<file path="config.mk">
export PLATFORM = asap7
export DESIGN_NAME = player_motion_unit_flat
export DESIGN_NICKNAME = d
export VERILOG_FILES = /design/src/rtl/player_motion_unit_if.sv /design/src/rtl/player_motion_unit.sv /design/src/flat_wrapper.sv
export SDC_FILE = /design/constraint.sdc
export NUM_CORES = 1
export LEC_CHECK = 0
export ABC_AREA = 0
export BUFFER_PORTS_ARGS = -buffer_cell BUFx2_ASAP7_75t_R
export CAP_MARGIN = 20
export CORE_MARGIN = 2
export CORE_UTILIZATION = 40
export CORNER = BC
export CTS_CLUSTER_DIAMETER = 8
export DETAILED_ROUTE_END_ITERATION = 10
export GPL_TIMING_DRIVEN = 1
export SLEW_MARGIN = 20
export SYNTH_ARGS = -nofsm -noshare
export SYNTH_HDL_FRONTEND = slang
export SYNTH_SLANG_ARGS = --single-unit
</file>
<file path="constraint.sdc">
# times in ps, capacitances in fF
create_clock -name clock -period 930 [get_ports clock]
set_clock_uncertainty 10 [all_clocks]
set_input_delay 186 -clock clock [delete_from_list [all_inputs] [get_ports clock]]
set_output_delay 186 -clock clock [all_outputs]
set_load 5 [all_outputs]
</file>
<file path="src/rtl/player_motion_unit_if.sv">
// ============================================================================
// Module      : player_motion_unit_if
// Description : Start/done handshake, switch/pose inputs, pose results and
//               shared grid read port between sequencer and motion unit.
// Revision    : 1.0 - initial release
// ============================================================================
`default_nettype none

interface player_motion_unit_if;
  logic        start;
  logic        done;
  logic        turn_right;
  logic        turn_left;
  logic        move_forward;
  logic        move_backward;
  logic [13:0] cur_pos_x;
  logic [12:0] cur_pos_y;
  logic [7:0]  cur_angle;
  logic [13:0] next_pos_x;
  logic [12:0] next_pos_y;
  logic [7:0]  next_angle;
  logic [5:0]  grid_x;
  logic [4:0]  grid_y;
  logic [2:0]  grid_out;

  modport master (
    output start, turn_right, turn_left, move_forward, move_backward,
    output cur_pos_x, cur_pos_y, cur_angle, grid_out,
    input  done, next_pos_x, next_pos_y, next_angle, grid_x, grid_y
  );

  modport slave (
    input  start, turn_right, turn_left, move_forward, move_backward,
    input  cur_pos_x, cur_pos_y, cur_angle, grid_out,
    output done, next_pos_x, next_pos_y, next_angle, grid_x, grid_y
  );
endinterface

`default_nettype wire

</file>
<file path="src/rtl/player_motion_unit.sv">
// ============================================================================
// Module      : player_motion_unit
// Description : Turns and moves the player one frame-step per start request,
//               resolving wall collisions per axis against the level grid.
// Revision    : 1.0 - initial release
// ============================================================================
`default_nettype none

module player_motion_unit #(
  parameter logic [7:0] TURN_STEP  = 8'd2,
  parameter logic [7:0] MOVE_SPEED = 8'd32
) (
  input  logic              clock,
  input  logic              reset,
  player_motion_unit_if.slave bus
);

  typedef enum logic [3:0] {
    S_IDLE  = 4'd0,
    S_ANGLE = 4'd1,
    S_XREQ  = 4'd2,
    S_XWAIT = 4'd3,
    S_XEVAL = 4'd4,
    S_YREQ  = 4'd5,
    S_YWAIT = 4'd6,
    S_YEVAL = 4'd7,
    S_DONE  = 4'd8
  } state_t;

  // Quarter-wave magnitude: round(127*sin(pi/2 * i/64)), i = 0..64
  function automatic logic [6:0] quarter_sin(input logic [6:0] i);
    logic [6:0] m;
    case (i)
      7'd0:  m = 7'd0;   7'd1:  m = 7'd3;   7'd2:  m = 7'd6;   7'd3:  m = 7'd9;
      7'd4:  m = 7'd12;  7'd5:  m = 7'd16;  7'd6:  m = 7'd19;  7'd7:  m = 7'd22;
      7'd8:  m = 7'd25;  7'd9:  m = 7'd28;  7'd10: m = 7'd31;  7'd11: m = 7'd34;
      7'd12: m = 7'd37;  7'd13: m = 7'd40;  7'd14: m = 7'd43;  7'd15: m = 7'd46;
      7'd16: m = 7'd49;  7'd17: m = 7'd51;  7'd18: m = 7'd54;  7'd19: m = 7'd57;
      7'd20: m = 7'd60;  7'd21: m = 7'd63;  7'd22: m = 7'd65;  7'd23: m = 7'd68;
      7'd24: m = 7'd71;  7'd25: m = 7'd73;  7'd26: m = 7'd76;  7'd27: m = 7'd78;
      7'd28: m = 7'd81;  7'd29: m = 7'd83;  7'd30: m = 7'd85;  7'd31: m = 7'd88;
      7'd32: m = 7'd90;  7'd33: m = 7'd92;  7'd34: m = 7'd94;  7'd35: m = 7'd96;
      7'd36: m = 7'd98;  7'd37: m = 7'd100; 7'd38: m = 7'd102; 7'd39: m = 7'd104;
      7'd40: m = 7'd106; 7'd41: m = 7'd107; 7'd42: m = 7'd109; 7'd43: m = 7'd111;
      7'd44: m = 7'd112; 7'd45: m = 7'd113; 7'd46: m = 7'd115; 7'd47: m = 7'd116;
      7'd48: m = 7'd117; 7'd49: m = 7'd118; 7'd50: m = 7'd120; 7'd51: m = 7'd121;
      7'd52: m = 7'd122; 7'd53: m = 7'd122; 7'd54: m = 7'd123; 7'd55: m = 7'd124;
      7'd56: m = 7'd125; 7'd57: m = 7'd125; 7'd58: m = 7'd126; 7'd59: m = 7'd126;
      7'd60: m = 7'd126; 7'd61: m = 7'd127; 7'd62: m = 7'd127; 7'd63: m = 7'd127;
      default: m = 7'd127;
    endcase
    return m;
  endfunction

  // Full-wave sine by mirroring the quarter table in odd quadrants and
  // negating in the lower half-turn.
  function automatic logic signed [7:0] sin8(input logic [7:0] a);
    logic [6:0] idx;
    logic [7:0] mag;
    idx = a[6] ? (7'd64 - {1'b0, a[5:0]}) : {1'b0, a[5:0]};
    mag = {1'b0, quarter_sin(idx)};
    return a[7] ? -mag : mag;
  endfunction

  state_t      r_state;
  logic        r_turn_right;
  logic        r_turn_left;
  logic        r_move;
  logic        r_back;
  logic [13:0] r_cx;
  logic [12:0] r_cy;
  logic        r_cx_ok;
  logic        r_cy_ok;
  logic        r_done;
  logic [13:0] r_next_pos_x;
  logic [12:0] r_next_pos_y;
  logic [7:0]  r_next_angle;
  logic [5:0]  r_grid_x;
  logic [4:0]  r_grid_y;

  logic [7:0]         w_na;
  logic signed [7:0]  w_sin;
  logic signed [7:0]  w_cos;
  logic signed [15:0] w_speed;
  logic signed [15:0] w_prod_x;
  logic signed [15:0] w_prod_y;
  logic signed [15:0] w_step_x;
  logic signed [15:0] w_step_y;
  logic signed [15:0] w_dx;
  logic signed [15:0] w_dy;
  logic [15:0]        w_cx;
  logic [15:0]        w_cy;
  logic               w_cx_ok;
  logic               w_cy_ok;
  logic               w_cell_free;
  logic [13:0]        w_nx;
  logic [12:0]        w_ny;

  always_comb begin
    w_na = bus.cur_angle;
    if (r_turn_right && !r_turn_left) begin
      w_na = bus.cur_angle + TURN_STEP;
    end else if (r_turn_left && !r_turn_right) begin
      w_na = bus.cur_angle - TURN_STEP;
    end
  end

  assign w_sin    = sin8(w_na);
  assign w_cos    = sin8(w_na + 8'd64);
  assign w_speed  = {8'd0, MOVE_SPEED};
  assign w_prod_x = w_speed * {{8{w_cos[7]}}, w_cos};
  assign w_prod_y = w_speed * {{8{w_sin[7]}}, w_sin};
  // Floor shift first, then negate: backward steps are not mirror images
  // of forward steps when the product is not a multiple of 128.
  assign w_step_x = w_prod_x >>> 7;
  assign w_step_y = w_prod_y >>> 7;
  assign w_dx     = r_back ? -w_step_x : w_step_x;
  assign w_dy     = r_back ? -w_step_y : w_step_y;

  assign w_cx    = {2'b00, bus.cur_pos_x} + w_dx;
  assign w_cy    = {3'b000, bus.cur_pos_y} + w_dy;
  assign w_cx_ok = (w_cx[15:14] == 2'b00);
  assign w_cy_ok = (w_cy[15:13] == 3'b000);

  assign w_cell_free = (bus.grid_out == 3'd0);
  assign w_nx = (r_cx_ok && w_cell_free) ? r_cx : bus.cur_pos_x;
  assign w_ny = (r_cy_ok && w_cell_free) ? r_cy : bus.cur_pos_y;

  always_ff @(posedge clock) begin
    if (reset) begin
      r_state      <= S_IDLE;
      r_turn_right <= 1'b0;
      r_turn_left  <= 1'b0;
      r_move       <= 1'b0;
      r_back       <= 1'b0;
      r_cx         <= 14'd0;
      r_cy         <= 13'd0;
      r_cx_ok      <= 1'b0;
      r_cy_ok      <= 1'b0;
      r_done       <= 1'b0;
      r_next_pos_x <= 14'd0;
      r_next_pos_y <= 13'd0;
      r_next_angle <= 8'd0;
      r_grid_x     <= 6'd0;
      r_grid_y     <= 5'd0;
    end else begin
      r_done <= 1'b0;
      case (r_state)
        S_IDLE: begin
          if (bus.start) begin
            r_turn_right <= bus.turn_right;
            r_turn_left  <= bus.turn_left;
            r_move       <= bus.move_forward ^ bus.move_backward;
            r_back       <= bus.move_backward;
            r_state      <= S_ANGLE;
          end
        end
        S_ANGLE: begin
          r_next_angle <= w_na;
          r_cx         <= w_cx[13:0];
          r_cy         <= w_cy[12:0];
          r_cx_ok      <= w_cx_ok;
          r_cy_ok      <= w_cy_ok;
          if (r_move) begin
            // A rejected candidate leaves the address bus parked at zero.
            r_grid_x <= w_cx_ok ? w_cx[13:8] : 6'd0;
            r_grid_y <= w_cx_ok ? bus.cur_pos_y[12:8] : 5'd0;
            r_state  <= S_XREQ;
          end else begin
            r_next_pos_x <= bus.cur_pos_x;
            r_next_pos_y <= bus.cur_pos_y;
            r_done       <= 1'b1;
            r_state      <= S_DONE;
          end
        end
        S_XREQ:  r_state <= S_XWAIT;
        S_XWAIT: r_state <= S_XEVAL;
        S_XEVAL: begin
          r_next_pos_x <= w_nx;
          r_grid_x     <= r_cy_ok ? w_nx[13:8] : 6'd0;
          r_grid_y     <= r_cy_ok ? r_cy[12:8] : 5'd0;
          r_state      <= S_YREQ;
        end
        S_YREQ:  r_state <= S_YWAIT;
        S_YWAIT: r_state <= S_YEVAL;
        S_YEVAL: begin
          r_next_pos_y <= w_ny;
          r_grid_x     <= 6'd0;
          r_grid_y     <= 5'd0;
          r_done       <= 1'b1;
          r_state      <= S_DONE;
        end
        S_DONE:  r_state <= S_IDLE;
        default: r_state <= S_IDLE;
      endcase
    end
  end

  assign bus.done       = r_done;
  assign bus.next_pos_x = r_next_pos_x;
  assign bus.next_pos_y = r_next_pos_y;
  assign bus.next_angle = r_next_angle;
  assign bus.grid_x     = r_grid_x;
  assign bus.grid_y     = r_grid_y;

endmodule

`default_nettype wire
</file>
<file path="src/flat_wrapper.sv">
// flat-port wrapper written by rule: the top's interface ports become plain ports
module player_motion_unit_flat 
#(
  parameter logic [7:0] TURN_STEP  = 8'd2,
  parameter logic [7:0] MOVE_SPEED = 8'd32
)
  (clock, reset, bus_start, bus_turn_right, bus_turn_left, bus_move_forward, bus_move_backward, bus_cur_pos_x, bus_cur_pos_y, bus_cur_angle, bus_grid_out, bus_done, bus_next_pos_x, bus_next_pos_y, bus_next_angle, bus_grid_x, bus_grid_y);
  player_motion_unit_if bus_i ();
  input  logic clock;
  input  logic reset;
  input wire logic [$bits(bus_i.start)-1:0] bus_start;
  input wire logic [$bits(bus_i.turn_right)-1:0] bus_turn_right;
  input wire logic [$bits(bus_i.turn_left)-1:0] bus_turn_left;
  input wire logic [$bits(bus_i.move_forward)-1:0] bus_move_forward;
  input wire logic [$bits(bus_i.move_backward)-1:0] bus_move_backward;
  input wire logic [$bits(bus_i.cur_pos_x)-1:0] bus_cur_pos_x;
  input wire logic [$bits(bus_i.cur_pos_y)-1:0] bus_cur_pos_y;
  input wire logic [$bits(bus_i.cur_angle)-1:0] bus_cur_angle;
  input wire logic [$bits(bus_i.grid_out)-1:0] bus_grid_out;
  output wire logic [$bits(bus_i.done)-1:0] bus_done;
  output wire logic [$bits(bus_i.next_pos_x)-1:0] bus_next_pos_x;
  output wire logic [$bits(bus_i.next_pos_y)-1:0] bus_next_pos_y;
  output wire logic [$bits(bus_i.next_angle)-1:0] bus_next_angle;
  output wire logic [$bits(bus_i.grid_x)-1:0] bus_grid_x;
  output wire logic [$bits(bus_i.grid_y)-1:0] bus_grid_y;
  assign bus_i.start = bus_start;
  assign bus_i.turn_right = bus_turn_right;
  assign bus_i.turn_left = bus_turn_left;
  assign bus_i.move_forward = bus_move_forward;
  assign bus_i.move_backward = bus_move_backward;
  assign bus_i.cur_pos_x = bus_cur_pos_x;
  assign bus_i.cur_pos_y = bus_cur_pos_y;
  assign bus_i.cur_angle = bus_cur_angle;
  assign bus_i.grid_out = bus_grid_out;
  assign bus_done = bus_i.done;
  assign bus_next_pos_x = bus_i.next_pos_x;
  assign bus_next_pos_y = bus_i.next_pos_y;
  assign bus_next_angle = bus_i.next_angle;
  assign bus_grid_x = bus_i.grid_x;
  assign bus_grid_y = bus_i.grid_y;
  player_motion_unit #(.TURN_STEP(TURN_STEP), .MOVE_SPEED(MOVE_SPEED)) u_core (.clock(clock), .reset(reset), .bus(bus_i));
endmodule
</file>
==> flow_summary.json, run 1 <==
{
  "clock-sinks": 84,
  "p_per_area_nw_per_um2": 5220,
  "fin_hold_ws_ps": 30.6,
  "min_path_cells": 1,
  "maxSlewHeadroom_pct": 31.6,
  "rsz0062_at_grt": "no",
  "dpl.hpwl_mm": 2.16,
  "path_clk_slew_ps": 23,
  "cts_buffers": 9,
  "cts_setup_buffers": 0,
  "grt_overflow": 0,
  "setup_tns_ps": 0,
  "synth_fp_nets": 1075,
  "grt_util_all_layers_pct": 7.36,
  "final_area_um2": 128,
  "wirelength_mm": 2.85,
  "status": "completed",
  "synth_area_leader_cell": "DFFHQNx1",
  "drcViolationCount": 0,
  "async_flop_share_pct": 0,
  "cts_tree": "built",
  "vias_per_cell": 7.97,
  "place_ws_ps": 72.0,
  "r2r_end": "u_core.r_cx[13]",
  "nets": 1109,
  "ys_seq_area_share_pct": 20.4,
  "swShare_pct": 40.3,
  "antenna_left": 0,
  "initial_core_util_pct": 40.9,
  "cp.arrival_ps": 840,
  "post_dp_cell_area_um2": 125,
  "clock_latency_ps": 52,
  "num_vias": 9464,
  "holdBufCountCts": 0,
  "switchingPower_uw": 268,
  "synth.area.top_cells": "DFFHQNx1, OA211x2, AO21x1, NAND2x1, XNOR2x2",
  "clockRootBuffer": "BUFx4",
  "finalHoldViolations": 0,
  "setup_viol": 0,
  "critical_path_class": "in -> reg",
  "cts_resized": 0,
  "worstHoldPathType": "reg -> reg",
  "intPower_uw": 398,
  "clockBufferDepth": 2,
  "die_w_um": 21.3,
  "critPathMaxFanout": 31,
  "syn_to_final_growth_pct": 6.37,
  "r2r_start": "u_core.r_turn_right",
  "worstHoldStart": "u_core.bus.next_pos_x[9]",
  "synth_most_common_cell": "INVx1",
  "worstMarginPinSlew_ps": 219,
  "crit_path_start_kind": "input pin",
  "cp.required_ps": 962,
  "synth_ff_type": "DFFHQNx1",
  "grt_pass1_wl_mm": 4.45,
  "core_um2": 293,
  "clkPwrFrac_pct": 17.8,
  "rr_worst_depth": 24,
  "avgSynthCellArea_um2": 0.117,
  "drv_cap": 0,
  "peakVddDrop_uv": 1330,
  "synth_cell_types": 51,
  "antenna_cells": 0,
  "period_share_pct": 86.9,
  "port_buffers": 91,
  "p_comb_share_pct": 56.2,
  "synth_area_um2": 120,
  "synth_warnings": 1,
  "critPathCaptureType": "flop",
  "cts.htree.levels": 3,
  "power.total_uw": 666,
  "place_congestion": 0.610,
  "drtPass1Iterations": 4,
  "grt_max_degree": 45,
  "hold_end": "u_core.bus.next_pos_x[9]",
  "ios": 92,
  "p_leak_uw": 0.0794,
  "layout-drive-gt1-share_pct": 37.1,
  "wl_per_cell_um": 2.40,
  "ys_seq_elements": 84,
  "grt_pass1_vias": 8287,
  "finalMaxSlewViolations": 0,
  "p_seq_share_pct": 26.0,
  "fmax_mhz": 1240,
  "synth_common_cells": "INVx1, AO21x1, NAND2x1",
  "first_iter_violations": 233,
  "die_h_um": 21.3,
  "postSynthCellCount": 1022,
  "die_area_um2": 454,
  "fin_crit_ps": 809,
  "rrSetupSlack_ps": 207,
  "setup_slack_ps": 121,
  "synth_top_cell_area_share_pct": 20.4,
  "rows": 63
}
-- cell usage in the layout (no fill, tap or decap), types with 3 or more instances in the layout --
cell type / n
AO22x1: 4
XOR2x2: 10
DFFHQNx1: 84
NAND3x1: 4
AND2x2: 55
OR3x2: 3
NAND2x1: 87
AOI21x1: 26
NOR2x1: 39
NOR3x1: 7
BUFx4: 9
MAJx2: 7
OR2x2: 14
OA21x2: 45
FAx1: 8
BUFx2: 91
AO21x1: 89
AND5x1: 7
OA211x2: 71
AND4x1: 22
AND3x1: 46
INVx1: 107
BUFx3: 9
OR3x1: 32
AO22x2: 3
AOI221x1: 5
XNOR2x2: 44
AO221x1: 11
OA31x2: 5
OAI21x1: 12
AOI22x1: 5
OA33x2: 7
OR4x1: 18
OR5x1: 3
AOI211x1: 37
AO32x1: 11
-- state kept, by name, indices dropped and copies added (netlist names) --
| register | count |
|---|---|
| u_core.r_state | 4 |
| u_core.bus.next_pos_y | 13 |
| u_core.bus.grid_y | 5 |
| u_core.r_cy | 13 |
| u_core.bus.done | 1 |
| u_core.bus.next_angle | 8 |
| u_core.r_turn_right | 1 |
| u_core.bus.next_pos_x | 14 |
| u_core.r_turn_left | 1 |
| u_core.r_cx_ok | 1 |
| u_core.r_cy_ok | 1 |
| u_core.r_back | 1 |
| u_core.bus.grid_x | 6 |
| u_core.r_move | 1 |
| u_core.r_cx | 14 |
-- worst max-delay path by stage --
stage	from	endpoint	slack [ps]	cells after the start
2_1_floorplan	bus_cur_angle[3]	u_core.r_cy[12]	139	27
3_3_place_gp	bus_cur_angle[1]	u_core.r_cx[13]	76	25
3_5_place_dp	bus_cur_angle[1]	u_core.r_cx[13]	72	25
4_1_cts	bus_cur_angle[1]	u_core.bus.grid_x[3]	128	25
5_1_grt	bus_cur_angle[1]	u_core.bus.grid_x[3]	105	25
6_report	bus_cur_angle[1]	u_core.r_cx[13]	121	25
-- metal layers --
metal | global-route usage [%] | up-vias | wire length, um
M1 | - | 3700 | -
M3 | 15.3 | 498 | 1420
M2 | 17.5 | 5212 | 1170
M5 | 1.48 | 0 | 61
M4 | 1.20 | 54 | 205
M7 | 0 | - | 0
M6 | 0 | 0 | 0
-- cells by family after synthesis --
group	Yosys count	share of synthesized area [%]
compound gates	342	34.4
simple gates	340	26.4
buf+inv	185	9.19
flops	84	20.4
xor+xnor	56	7.52
fa+ha+maj	15	2.13
-- metrics by stage --
step / util (%) / std cells
global route: 43.5 / 1187
CTS: 43.5 / 1187
global placement: 42.6 / 1171
finish: 43.5 / 1187
floorplan: - / 1022
detailed placement: 42.6 / 1171
-- area by class of cell --
class	count	area, um^2
multi-input combinational	753	84.4
tap	126	3.67
clock buffer	11	1.79
clock inverter	5	1.04
inverter	108	4.74
sequential	84	24.5
timing repair buffer	100	7.42
fill	1513	165
-- critical path: stages --
cell and delay (ps):
BUFx2 20, NOR2x1 15, AND4x2 32, AO22x2 28, XNOR2x2 56, AO21x1 41, OA211x2 35, AO21x1 16
AND5x1 17, OR4x1 43, NAND2x1 24, OAI21x1 11, AO21x1 18, XNOR2x2 23, FAx1 18, FAx1 40
AOI211x1 24, AO32x1 31, OR3x1 23, MAJx2 22, OA31x2 22, AOI211x1 25, OA211x2 29, OR3x1 14
AO22x2 17
-- power groups by stage --
stage                     sequential (uW)  combinational, uW  clock, uW
after detailed placement              179                374          0
after CTS                             173                375        120
final                                 173                374        119
after floorplan                       175                340          0
after global routing                  174                390        124
after global placement                179                374          0
(Power assumes the default switching activity.)
==> run 2, diff against run 1 <==
--- a/config.mk
+++ b/config.mk
@@ -9,3 +9,2 @@
 export BUFFER_PORTS_ARGS = -buffer_cell BUFx2_ASAP7_75t_R
-export CAP_MARGIN = 20
 export CORE_MARGIN = 2
==> constraint.sdc (replaced) <==
# times in ps, capacitances in fF
create_clock -name clock -period 930 [get_ports clock]
set_clock_uncertainty 10 [all_clocks]
set_input_delay 46.5 -clock clock [delete_from_list [all_inputs] [get_ports clock]]
set_output_delay 46.5 -clock clock [all_outputs]
set_load 5 [all_outputs]
==> flow_summary.json, run 2 (synthesized netlist as in run 1, its figures left out) <==
{
  "status": "completed",
  "core_um2": 293,
  "clock-sinks": 84,
  "holdBufCountCts": 0,
  "grt_max_degree": 45,
  "grt_util_all_layers_pct": 7.28,
  "die_area_um2": 454,
  "antenna_left": 0,
  "peakVddDrop_uv": 1410,
  "period_share_pct": 79.7,
  "fmax_mhz": 1350,
  "port_buffers": 91,
  "setup_tns_ps": 0,
  "cts_setup_buffers": 0,
  "ios": 92,
  "m3_wirelength_mm": 1.39,
  "num_vias": 9435,
  "wirelength_mm": 2.84,
  "nets": 1102,
  "power.total_uw": 675,
  "cts_buffers": 9,
  "final_cell_mix": "INVx1, BUFx2, AO21x1",
  "clockRootBuffer": "BUFx4",
  "critical_path_class": "reg -> reg",
  "cts.htree.levels": 3,
  "initial_core_util_pct": 40.9,
  "dpl.hpwl_mm": 2.13,
  "rsz0062_at_grt": "no",
  "syn_to_final_growth_pct": 6.25,
  "grt_overflow": 0,
  "antenna_cells": 0,
  "p_per_area_nw_per_um2": 5300,
  "die_w_um": 21.3,
  "path_clk_slew_ps": 24,
  "top_layer": "M5",
  "place_congestion": 0.616,
  "cts_resized": 0,
  "layout_commonest_cell": "INVx1",
  "finalHoldViolations": 0,
  "worstHoldPathType": "in -> reg",
  "layout-drive-gt1-share_pct": 36.7,
  "grt_pass1_vias": 8137,
  "clock_latency_ps": 51,
  "critPathCaptureType": "flop",
  "m4_wirelength_um": 207,
  "wl_m2_mm": 1.17,
  "setup_viol": 0,
  "cts_tree": "built",
  "nFillCells": 1534,
  "critPathMaxFanout": 41,
  "first_iter_violations": 248,
  "die_h_um": 21.3,
  "grt_pass1_wl_mm": 4.39,
  "drcViolationCount": 0,
  "crit_path_start_kind": "flop",
  "cp.arrival_ps": 770,
  "fin_crit_ps": 741,
  "p_leak_uw": 0.0793,
  "rows": 63,
  "finalMaxSlewViolations": 0,
  "clockBufferDepth": 2,
  "drv_cap": 0,
  "cp.required_ps": 959,
  "worstMarginPinSlew_ps": 228,
  "vias_per_cell": 8.00,
  "maxSlewHeadroom_pct": 28.8,
  "drtPass1Iterations": 4,
  "wl_per_cell_um": 2.41
}
-- run 2: cell types whose count changed in the layout (fill, tap and decap cells not counted) --
cell,previous run,this run
INVx5,1,0
BUFx24,2,3
CKINVDCx6p67,0,1
INVx3,0,1
BUFx3,9,2
INVx8,2,0
-- run 2: per-layer routing --
layer	track usage [%]	vias up
M2	17.4	5209
M7	0	-
M3	14.9	479
M5	1.41	0
M6	0	0
M1	-	3687
M4	1.39	60
-- run 2: worst max-delay path: stages, from the launching register on --
cell and delay [ps]:
DFFHQNx1 58, INVx2 17, AND4x1 37, AO22x2 31, XNOR2x2 68, AO21x1 45
OA211x2 35, AO21x1 16, AND5x1 17, OR4x1 44, NAND2x1 24, OAI21x1 10
AO21x1 18, XNOR2x2 23, FAx1 18, FAx1 40, AOI211x1 24, AO32x1 31
OR3x1 23, MAJx2 22, OA31x2 22, AOI211x1 25, NOR3x1 18, OR4x1 30
AOI221x1 11
-- run 2: where the power goes --
group	internal, uW	switching (uW)	leakage (uW)
logic	179	194	0.0632
registers	160	12.8	0.0137
clock network	70.0	59.4	0.00241
-- run 2: stage by stage --
| stage | instances | instance area, um^2 | util, % | hold WS [ps] | worst slack, ps |
|---|---|---|---|---|---|
| 4_1_cts | 1180 | 127 | 43.5 | 11.9 | 197 |
| 3_5_place_dp | 1164 | 124 | 42.3 | 30.0 | 192 |
| 6_report | 1180 | 127 | 43.5 | 14.3 | 189 |
| 2_1_floorplan | 1022 | 120 | - | 29.0 | 279 |
| 5_1_grt | 1180 | 127 | 43.5 | 12.9 | 171 |
| 3_3_place_gp | 1164 | 124 | 42.3 | 30.3 | 196 |
-- run 2: final timing paths --
check	from	end	slack [ps]	depth (start not counted)
worst max-delay path	u_core.r_turn_right	u_core.bus.grid_x[3]	189	24
worst min-delay path	bus_cur_pos_y[7]	u_core.r_cy[7]	14	3
worst max register to register	u_core.r_turn_right	u_core.bus.grid_x[3]	189	24
worst min register to register	u_core.bus.next_pos_y[2]	u_core.bus.next_pos_y[2]	31	1
-- run 2: area by class of cell --
| cell class | count | area, um^2 | share of cell area, % |
|---|---|---|---|
| multi-input combinational | 753 | 84.4 | 66.2 |
| timing repair buffer | 93 | 6.81 | 5.35 |
| inverter | 108 | 4.74 | 3.72 |
| sequential | 84 | 24.5 | 19.2 |
| tap | 126 | 3.67 | 2.88 |
| clock inverter | 4 | 1.06 | 0.836 |
| clock buffer | 12 | 2.23 | 1.75 |
